===== src/rtl/bus_addr_latch_decode.sv =====
`default_nettype none
// ============================================================================
//  Module      : bus_addr_latch_decode
//  Description : 8088 bus front end. Latches the address off AD/A, decodes
//                one-hot peripheral selects and tracks each bus cycle.
//  Revision    : 1.0  initial release
// ============================================================================
module bus_addr_latch_decode #(
    parameter int MEM_SPLIT_BIT = 19,
    parameter int IO_SPLIT_BIT  = 15,
    parameter int TIMEOUT       = 8
) (
    input  logic        CLK,
    input  logic        RESET,
    input  logic        ALE,
    input  logic        IOM,
    input  logic        RD,
    input  logic        WR,
    input  logic [7:0]  AD,
    input  logic [11:0] A,
    output logic [19:0] Address,
    output logic [3:0]  sel,
    output logic        busy,
    output logic        rd_cycle,
    output logic        wr_cycle,
    output logic        timeout_err,
    output logic        proto_err,
    output logic [15:0] xfer_count
);

    typedef enum logic [1:0] {
        c_idle    = 2'd0,
        c_addr    = 2'd1,
        c_cmd     = 2'd2,
        c_recover = 2'd3
    } state_t;

    localparam logic [7:0] C_WAIT_LAST = 8'(TIMEOUT - 1);

    state_t      r_state;
    logic [19:0] r_addr;
    logic        r_iom;
    logic [7:0]  r_wait_cnt;
    logic        r_rd_cycle;
    logic        r_wr_cycle;
    logic        r_timeout_err;
    logic        r_proto_err;
    logic [15:0] r_xfer_count;

    logic [19:0] w_dec_addr;
    logic        w_dec_iom;
    logic [3:0]  w_sel_raw;
    logic        w_sel_gate;

    // Transparent while ALE is high so selects are valid at the ALE edge itself.
    assign w_dec_addr = ALE ? {A, AD} : r_addr;
    assign w_dec_iom  = ALE ? IOM     : r_iom;

    always_comb begin
        w_sel_raw = 4'b0000;
        if (w_dec_iom)
            w_sel_raw = w_dec_addr[IO_SPLIT_BIT]  ? 4'b1000 : 4'b0100;
        else
            w_sel_raw = w_dec_addr[MEM_SPLIT_BIT] ? 4'b0010 : 4'b0001;
    end

    assign w_sel_gate = ALE || (r_state == c_addr) || (r_state == c_cmd);

    assign Address     = w_dec_addr;
    assign sel         = w_sel_gate ? w_sel_raw : 4'b0000;
    assign busy        = (r_state != c_idle);
    assign rd_cycle    = r_rd_cycle;
    assign wr_cycle    = r_wr_cycle;
    assign timeout_err = r_timeout_err;
    assign proto_err   = r_proto_err;
    assign xfer_count  = r_xfer_count;

    always_ff @(posedge CLK) begin
        if (RESET) begin
            r_state       <= c_idle;
            r_addr        <= 20'd0;
            r_iom         <= 1'b0;
            r_wait_cnt    <= 8'd0;
            r_rd_cycle    <= 1'b0;
            r_wr_cycle    <= 1'b0;
            r_timeout_err <= 1'b0;
            r_proto_err   <= 1'b0;
            r_xfer_count  <= 16'd0;
        end else begin
            if (ALE) begin
                r_addr <= {A, AD};
                r_iom  <= IOM;
            end
            case (r_state)
                c_idle: begin
                    if (ALE) begin
                        r_state    <= c_addr;
                        r_wait_cnt <= 8'd0;
                    end
                end
                c_addr: begin
                    if (ALE) begin
                        r_wait_cnt <= 8'd0;
                    end else if (!RD && !WR) begin
                        r_proto_err <= 1'b1;
                        r_state     <= c_idle;
                    end else if (!RD) begin
                        r_state    <= c_cmd;
                        r_rd_cycle <= 1'b1;
                        r_wr_cycle <= 1'b0;
                    end else if (!WR) begin
                        r_state    <= c_cmd;
                        r_wr_cycle <= 1'b1;
                        r_rd_cycle <= 1'b0;
                    end else if (r_wait_cnt == C_WAIT_LAST) begin
                        r_timeout_err <= 1'b1;
                        r_state       <= c_idle;
                    end else begin
                        r_wait_cnt <= r_wait_cnt + 8'd1;
                    end
                end
                c_cmd: begin
                    // A new ALE mid-command aborts the transfer without counting it.
                    if (ALE) begin
                        r_proto_err <= 1'b1;
                        r_state     <= c_addr;
                        r_wait_cnt  <= 8'd0;
                    end else if (RD && WR) begin
                        r_state <= c_recover;
                        if (r_xfer_count != 16'hFFFF)
                            r_xfer_count <= r_xfer_count + 16'd1;
                    end
                end
                c_recover: begin
                    if (ALE) begin
                        r_state    <= c_addr;
                        r_wait_cnt <= 8'd0;
                    end else begin
                        r_state <= c_idle;
                    end
                end
                default: r_state <= c_idle;
            endcase
        end
    end

endmodule
`default_nettype wire


===== config.mk =====
export PLATFORM = ihp-sg13g2
export DESIGN_NAME = bus_addr_latch_decode
export DESIGN_NICKNAME = d
export VERILOG_FILES = /design/src/rtl/bus_addr_latch_decode.sv
export SDC_FILE = /design/constraint.sdc
export NUM_CORES = 1
export LEC_CHECK = 0
export ABC_CLOCK_PERIOD_IN_PS = 3300
export BUFFER_PORTS_ARGS = -buffer_cell sg13g2_buf_2
export CORE_MARGIN = 20
export CORE_UTILIZATION = 55
export DETAILED_ROUTE_END_ITERATION = 12
export PLACE_DENSITY_LB_ADDON = 0.25
export RECOVER_POWER = 25
export SLEW_MARGIN = 20
export SYNTH_ARGS = -nofsm -noshare
export SYNTH_HDL_FRONTEND = slang
export SYNTH_SLANG_ARGS = --single-unit

===== constraint.sdc =====
create_clock -name CLK -period 3.3 [get_ports CLK]
set_input_delay 0.66 -clock CLK [delete_from_list [all_inputs] [get_ports CLK]]
set_output_delay 0.66 -clock CLK [all_outputs]
set_load 0.05 [all_outputs]

==> results of run 1 <==
==> cell usage in the layout (no fill, tap or decap), drive strengths merged, types with 13 or more instances in the layout <==
cell	Yosys	final
mux2	30	30
a21oi	16	16
dfrbpq	51	51
nor2	24	24
nor2b	13	13
buf	14	90
inv	15	20
nor3	14	14
tiehi	1	51
and2	25	25
o21ai	13	13
==> final cells by class <==
| cell class | count | area share (%) |
|---|---|---|
| Sequential cell | 51 | 42.1 |
| Multi-Input combinational cell | 195 | 35.7 |
| Timing Repair Buffer | 81 | 11.9 |
| Tie cell | 51 | 6.24 |
| Clock buffer | 9 | 2.20 |
| Inverter | 15 | 1.38 |
| Clock inverter | 5 | 0.459 |
==> per-layer routing <==
layer / vias to the layer above / global-route usage, % / share of wire (%)
Metal2: 967 / 19.1 / 56
Metal3: 41 / 10.2 / 42
Metal4: 2 / 0 / 2.1
Metal1: 1205 / - / -
Metal5: - / 0 / 0.056
==> stage by stage <==
step	hold slack (ns)	setup slack (ns)	util [%]	power, mW
3_3_place_gp	0.290	1.05	68.5	0.996
5_1_grt	0.330	0.776	70.2	1.26
2_1_floorplan	0.273	0.954	-	0.959
6_report	0.308	0.855	70.2	1.23
3_5_place_dp	0.296	0.999	68.5	0.998
4_1_cts	0.309	0.993	70.4	1.24
==> flip-flops by register name, indices dropped and copies added (netlist names) <==
signal / flops
proto_err: 1
r_iom: 1
rd_cycle: 1
timeout_err: 1
r_wait_cnt: 8
r_addr: 20
r_state: 2
xfer_count: 16
wr_cycle: 1
==> power breakdown <==
| group | internal [mW] | switching (mW) |
|---|---|---|
| combinational | 0.0452 | 0.0840 |
| sequential | 0.852 | 0.00430 |
| clock | 0.105 | 0.138 |
==> final timing paths <==
kind                                    from                    endpoint  slack [ns]  cells after the start
hold reg to reg   r_wait_cnt[2]$_SDFFE_PP0P_  r_wait_cnt[2]$_SDFFE_PP0P_        0.31                      2
setup reg to reg     r_state[1]$_SDFFE_PP0P_  xfer_count[6]$_SDFFE_PP0P_        1.86                      5
hold / removal    r_wait_cnt[2]$_SDFFE_PP0P_  r_wait_cnt[2]$_SDFFE_PP0P_        0.31                      2
setup / recovery                         ALE                      sel[0]        0.85                      6
==> logic make-up after synthesis <==
family                    after synthesis  synth area share [%]
other                                   1                 0.150
DFF                                    51                  51.8
and+or+nand+nor                       128                  24.9
buffers and inverters                  29                  4.10
xor gates and xnor gates                2                 0.602
muxes                                  30                  11.3
AOI/OAI and AO/OA                      35                  7.11
==> worst max-delay path, stage by stage <==
cell	delay [ns]
buf_1	0.14
buf_1	0.23
buf_1	0.25
mux2_1	0.24
nor2_1	0.09
buf_2	0.17
==> flow_summary.toml, run 1 <==
[logic_synthesis]
synthTopCellsByArea = "dfrbpq_1 (52%), mux2_1 (11%), and2_1 (4.7%)"
syn_area_per_cell_sq_um = 17.5
synth_top_area_share_pct = 51.8
netlist_area_sq_um = 4820
synth_cells = 276
synth_seq_cells = 51
yosysMostFrequentCell = "dfrbpq_1"
yosysTopAreaCell = "dfrbpq_1"
yosysWarnings = 1
yosys-top-cells-count = "dfrbpq_1 (51), mux2_1 (30), and2_1 (25)"
ys.flop_type = "dfrbpq_1"
synthDistinctLibCells = 27
ys_seq_area_share_pct = 51.8

[timing]
rsz0062_at_grt = "no"
drv_slew = 0
drv_fanout = 0
setup_viol = 0
finClkSkew_ns = 0.00328
slew_headroom_pct = 82.5
fmax_mhz = 409
period_minus_slack_ns = 2.45
tightest_slew_ns = 0.439
hold_violations = 0
finalCritPeriodShare_pct = 74.1
finalSetupTns_ns = 0

[detailed_routing]
wl_mm = 9.00
wl_per_cell_um = 22.1
vias = 2215
drtPass1Iterations = 4
postRouteAntennaNets = 0
drt-metal2-wl_mm = 5.05
drc = 0
routed_via_density = 5.44
drt_iter0_drc = 152
wl_metal3_mm = 3.76
wl_metal4_um = 188

[die]
n_tap_cell = 0
start_util_pct = 57.1
ios = 71
coreArea_sq_um = 8450
die_h_um = 134
rows = 24
die_w_um = 134
die_area_sq_um = 17900

[clock_network]
cts_root_buffer = "buf_4"
htreeDepth = 3
clock-sinks = 51
cts_tree = "done"
cts_hold_buf = 0
path_clk_slew_ns = 0.05
cts_buffers = 9
cts_resized = 0
insertion_delay_ns = 0.24
cts_max_path_buffers = 2
cts_setup_buffers = 0

[layout]
nFillCells = 419
antenna_cells = 0
fin_area_sq_um = 5930
stdcell_count = 407
seq_area_sq_um = 2500
area_delta_synth_final_pct = 23.0
multi_input_area_sq_um = 2120
drive_above_1_share_pct = 19.2
fin_nets = 430

[global_route]
overflow = 0
antenna_found_initial = 0
track_usage_pct = 7.05
grt_max_degree = 9
grt_pass1_vias = 2199
grt_pass1_wl_mm = 14.0

[placement]
hpwl_mm = 7.21
numPortBuffers = 70
gp_congestion = 0.525
place_inst = 393
placed_cell_area_sq_um = 5790

[critical_path]
startpoint_type = "primary input"
crit_type = "primary input to output pin"
worst_ep_arrival_time_ns = 1.79
required_ns = 2.64
crit_path_end_kind = "output pin"
cp_max_fo = 8

[power]
irDropWorstVdd_uv = 3080
p_leak_nw = 183
power.density_nw_per_um2 = 207

[flow_run]
cap_viol_max_count = 0

[hold_path]
hold_class = "flop to flop"

[run_status]
outcome = "completed"
Note: power is estimated with default switching activity, not from simulation.
==> inputs of run 2 (changes only) <==
--- a/config.mk
+++ b/config.mk
@@ -5,10 +5,10 @@
 export SDC_FILE = /design/constraint.sdc
 export NUM_CORES = 1
 export LEC_CHECK = 0
-export ABC_CLOCK_PERIOD_IN_PS = 3300
+export ABC_CLOCK_PERIOD_IN_PS = 2100
 export BUFFER_PORTS_ARGS = -buffer_cell sg13g2_buf_2
 export CORE_MARGIN = 20
-export CORE_UTILIZATION = 55
+export CORE_UTILIZATION = 49
 export DETAILED_ROUTE_END_ITERATION = 12
 export PLACE_DENSITY_LB_ADDON = 0.25
 export RECOVER_POWER = 25
==> constraint.sdc (replaced) <==
create_clock -name CLK -period 2.1 [get_ports CLK]
set_input_delay 0.42 -clock CLK [delete_from_list [all_inputs] [get_ports CLK]]
set_output_delay 0.42 -clock CLK [all_outputs]
set_load 0.05 [all_outputs]
==> flow_summary.toml, run 2 (synthesized netlist as in run 1, its figures left out) <==
[critical_path]
crit_path_end_kind = "output pin"
required_ns = 1.68
crit_top_cell = "buf_1"
max_stage_delay_ns = 0.24
crit_type = "primary input to output pin"
crit_family = "buffers and inverters"
crit_buf_inv = 3
startpoint_type = "primary input"
path_cells = "buf_1 -> buf_1 -> mux2_1 -> nor2_1 -> buf_2"
worst_ep_arrival_time_ns = 1.26
crit_slowest_cell = "mux2_1"
cp_max_fo = 7

[layout]
fin_nets = 433
antenna_cells = 0
largest_register_ffs = 20
multi_input_area_sq_um = 2120
post-route-util_pct = 63.7
area_delta_synth_final_pct = 23.4
final_cell_mix = "buf_2 (62), dfrbpq_1 (51), tiehi (51)"
top_register = "r_addr"
layout_commonest_cell = "buf_2"
nFillCells = 479
seq_area_sq_um = 2500
drive_above_1_share_pct = 18.3

[clock_network]
cts_root_buffer = "buf_4"
cts_tree = "done"
path_clk_slew_ns = 0.05
htreeDepth = 3
cts_resized = 0
cts_max_path_buffers = 2
insertion_delay_ns = 0.23
clock-sinks = 51
cts_hold_buf = 0
cts_setup_buffers = 0
cts_buffers = 9

[flow_run]
cap_viol_max_count = 0

[global_route]
grt_pass1_vias = 2221
grt.busiest_layer = "Metal2"
grt_use_metal2_pct = 17.6
antenna_found_initial = 0
grt_pass1_wl_mm = 14.0
overflow = 0
grt_util_metal4_pct = 0
grt_util_metal3_pct = 9.26
track_usage_pct = 6.45
grt_max_degree = 9

[timing]
slew_headroom_pct = 82.3
finClkSkew_ns = 0.00600
finalCritPeriodShare_pct = 79.9
period_minus_slack_ns = 1.68
hold_violations = 0
drv_fanout = 0
drv_slew = 0
rsz0062_at_grt = "no"
setup_viol = 0
finalSetupTns_ns = 0
tightest_slew_ns = 0.445
fmax_mhz = 596

[die]
coreArea_sq_um = 9340
ios = 71
start_util_pct = 51.6
die_area_sq_um = 19400
die_w_um = 139
rows = 25
die_h_um = 139
n_tap_cell = 0

[detailed_routing]
routed_via_density = 5.35
drtPass1Iterations = 4
vias = 2195
wl_mm = 9.00
drt_iter0_drc = 123
postRouteAntennaNets = 0
drc = 0
wl_per_cell_um = 21.9

[power]
irDropWorstVdd_uv = 4560
power.density_nw_per_um2 = 323
p_leak_nw = 240

[hold_path]
hold_class = "flop to flop"

[run_status]
outcome = "completed"

[placement]
numPortBuffers = 70
hpwl_mm = 7.26
gp_congestion = 0.520
[run 2: cell count changes in the layout (fill, tap and decap cells not counted), sizes merged]
| cell | delta |
|---|---|
| buf | +3 |
[run 2: metrics by stage]
| stage | cell area, sq um | hold slack [ns] | worst slack (ns) | power [mW] | cells |
|---|---|---|---|---|---|
| floorplan | 5190 | 0.273 | 0.234 | 1.51 | 326 |
| global placement | 5810 | 0.289 | 0.495 | 1.57 | 396 |
| detailed placement | 5810 | 0.290 | 0.472 | 1.57 | 396 |
| CTS | 5970 | 0.308 | 0.455 | 1.94 | 410 |
| global route | 5950 | 0.341 | 0.351 | 1.98 | 410 |
| finish | 5950 | 0.302 | 0.423 | 1.92 | 410 |
[run 2: area by class of cell]
class / count / area share, %
Timing Repair Buffer: 84 / 12.1
Clock inverter: 5 / 0.457
Tie cell: 51 / 6.22
Clock buffer: 9 / 2.20
Inverter: 15 / 1.37
Sequential cell: 51 / 42.0
Multi-Input combinational cell: 195 / 35.6
[run 2: power breakdown]
group          internal (mW)  switching [mW]
Combinational         0.0718           0.132
Sequential              1.34         0.00680
Clock                  0.165           0.208
Total                   1.58           0.347
[run 2: worst register-to-register path, delay by kind of cell (launching register included)]
family / cells / stage delay (ns)
and+or+nand+nor: 3 / 0.82
DFF: 1 / 0.25
AOI/OAI and AO/OA: 1 / 0.17
[run 2: worst paths after layout]
kind	slack [ns]	depth (start not counted)	to	startpoint
worst max-delay path	0.42	5	sel[0]	ALE
worst min-delay path	0.30	2	timeout_err$_SDFFE_PP0P_	timeout_err$_SDFFE_PP0P_
worst max register to register	0.71	4	xfer_count[14]$_SDFFE_PP0P_	xfer_count[0]$_SDFFE_PP0P_
worst min register to register	0.30	2	timeout_err$_SDFFE_PP0P_	timeout_err$_SDFFE_PP0P_
[run 2: metal layers]
layer | up-vias | part of all wire [%] | wire length (um)
Metal1 | 1214 | - | -
Metal2 | 951 | 59 | 5280
Metal3 | 30 | 40 | 3570
Metal4 | 0 | 1.6 | 142
Metal5 | - | 0 | 0
==> inputs of run 3 (changes only) <==
--- a/config.mk
+++ b/config.mk
@@ -5,7 +5,7 @@
 export SDC_FILE = /design/constraint.sdc
 export NUM_CORES = 1
 export LEC_CHECK = 0
-export ABC_CLOCK_PERIOD_IN_PS = 2100
+export ABC_CLOCK_PERIOD_IN_PS = 1400
 export BUFFER_PORTS_ARGS = -buffer_cell sg13g2_buf_2
 export CORE_MARGIN = 20
 export CORE_UTILIZATION = 49
==> constraint.sdc (replaced) <==
create_clock -name CLK -period 1.4 [get_ports CLK]
set_input_delay 0.28 -clock CLK [delete_from_list [all_inputs] [get_ports CLK]]
set_output_delay 0.28 -clock CLK [all_outputs]
set_load 0.05 [all_outputs]
==> flow_summary.toml, run 3 (synthesized netlist as in run 1, its figures left out) <==
[clock_network]
htreeDepth = 3
cts_root_buffer = "buf_4"
cts_buffers = 9
insertion_delay_ns = 0.23
cts_max_path_buffers = 2
path_clk_slew_ns = 0.05
clock-sinks = 51
cts_tree = "done"

[critical_path]
crit_buf_inv = 4
worstReg2RegStart = "r_state[1]$_SDFFE_PP0P_"
cp_max_fo = 7
startpoint_type = "primary input"
required_ns = 1.12
worst_ep_arrival_time_ns = 1.05
max_stage_delay_ns = 0.20
crit_type = "primary input to output pin"
crit_path_end_kind = "output pin"
startpoint = "ALE"
crit_family = "buffers and inverters"
crit_slowest_cell = "mux2_1"
path_cells = "buf_2 -> buf_1 -> buf_1 -> mux2_1 -> buf_2"

[power]
power.density_nw_per_um2 = 473
totalPowerFinal_mw = 2.90
p_leak_nw = 229
irDropWorstVdd_uv = 4790

[global_route]
overflow = 0
grt_pass1_vias = 2322
grt_max_degree = 9
grt_pass1_wl_mm = 15.1
antenna_found_initial = 0
track_usage_pct = 6.95

[die]
coreArea_sq_um = 9340
die_w_um = 139
ios = 71
start_util_pct = 51.6
die_area_sq_um = 19400
rows = 25
die_h_um = 139
n_tap_cell = 0

[placement]
gp_congestion = 0.523
hpwl_mm = 7.51
place_inst = 413
placed_cell_area_sq_um = 5960
numPortBuffers = 70

[timing]
finClkSkew_ns = 0.00689
hold_violations = 0
tightest_slew_ns = 0.297
drv_fanout = 0
period_minus_slack_ns = 1.33
setup_viol = 0
slew_headroom_pct = 88.2
fmax_mhz = 749
finalCritPeriodShare_pct = 95.3
drv_slew = 0

[flow_run]
cap_viol_max_count = 0

[detailed_routing]
drtPass1Iterations = 4
wl_mm = 9.47
wl_per_cell_um = 22.1
wl_metal3_mm = 3.60
drc = 0
wl_metal4_um = 222
drt-metal2-wl_mm = 5.65
drt_iter0_drc = 126
routed_via_density = 5.22
postRouteAntennaNets = 0
vias = 2235
highest_layer = "Metal4"

[layout]
layout_commonest_cell = "buf_2"
fin_area_sq_um = 6140
fin_nets = 451
area_delta_synth_final_pct = 27.3
largest_register_ffs = 20
top_register = "r_addr"
antenna_cells = 0
stdcell_count = 428
final_cell_mix = "buf_2 (66), tiehi (51), dfrbpq_1 (49)"
drive_above_1_share_pct = 21.0

[hold_path]
hp-start = "RD"
hold_class = "primary input to flop"

[run_status]
outcome = "completed"
run 3: final cells by class:
type / instances / area (sq um)
fill: 479 / 3210
sequential: 51 / 2500
multi-input combinational: 195 / 2140
timing repair buffer: 102 / 884
tie: 51 / 370
clock buffer: 9 / 131
inverter: 15 / 81.6
clock inverter: 5 / 27.2
run 3: path summary, 6_finish.rpt:
kind | slack [ns] | cells after the start | end
max reg2reg | 0.15 | 6 | xfer_count[7]$_SDFFE_PP0P_
min | 0.28 | 3 | wr_cycle$_SDFFE_PP0P_
max | 0.07 | 5 | Address[18]
min reg2reg | 0.31 | 2 | timeout_err$_SDFFE_PP0P_
run 3: timing repair:
item,CTS,global route
gates resized for setup,1,6
endpoints found under the setup margin,2,6
hold buffers,0,0
pin swaps,0,1
setup buffers,1,0
run 3: where the power goes:
part / total, mW / internal, mW / switching, mW
registers: 2.02 / 2.01 / 0.0101
logic: 0.325 / 0.120 / 0.205
clock network: 0.558 / 0.248 / 0.310
run 3: stage by stage:
stage               util, %  setup TNS (ns)  setup slack, ns  hold WS, ns
floorplan                 -               0           0.0170        0.273
CTS                    65.6               0           0.0243        0.267
global route           65.7         -0.0131         -0.00930        0.275
finish                 65.7               0           0.0652        0.278
global placement       63.8               0            0.107        0.292
detailed placement     63.8               0            0.130        0.295
run 3: routing by layer:
layer / track usage, % / vias up
Metal1: - / 1246
Metal2: 19.6 / 955
Metal4: 0 / 0
Metal5: 0 / -
Metal3: 9.49 / 34
run 3: tightest hold or removal path, delay by kind of cell:
| family | cells | cell delay [ns] |
|---|---|---|
| buffers and inverters | 1 | 0.08 |
| AO/OA/AOI/OAI | 2 | 0.11 |
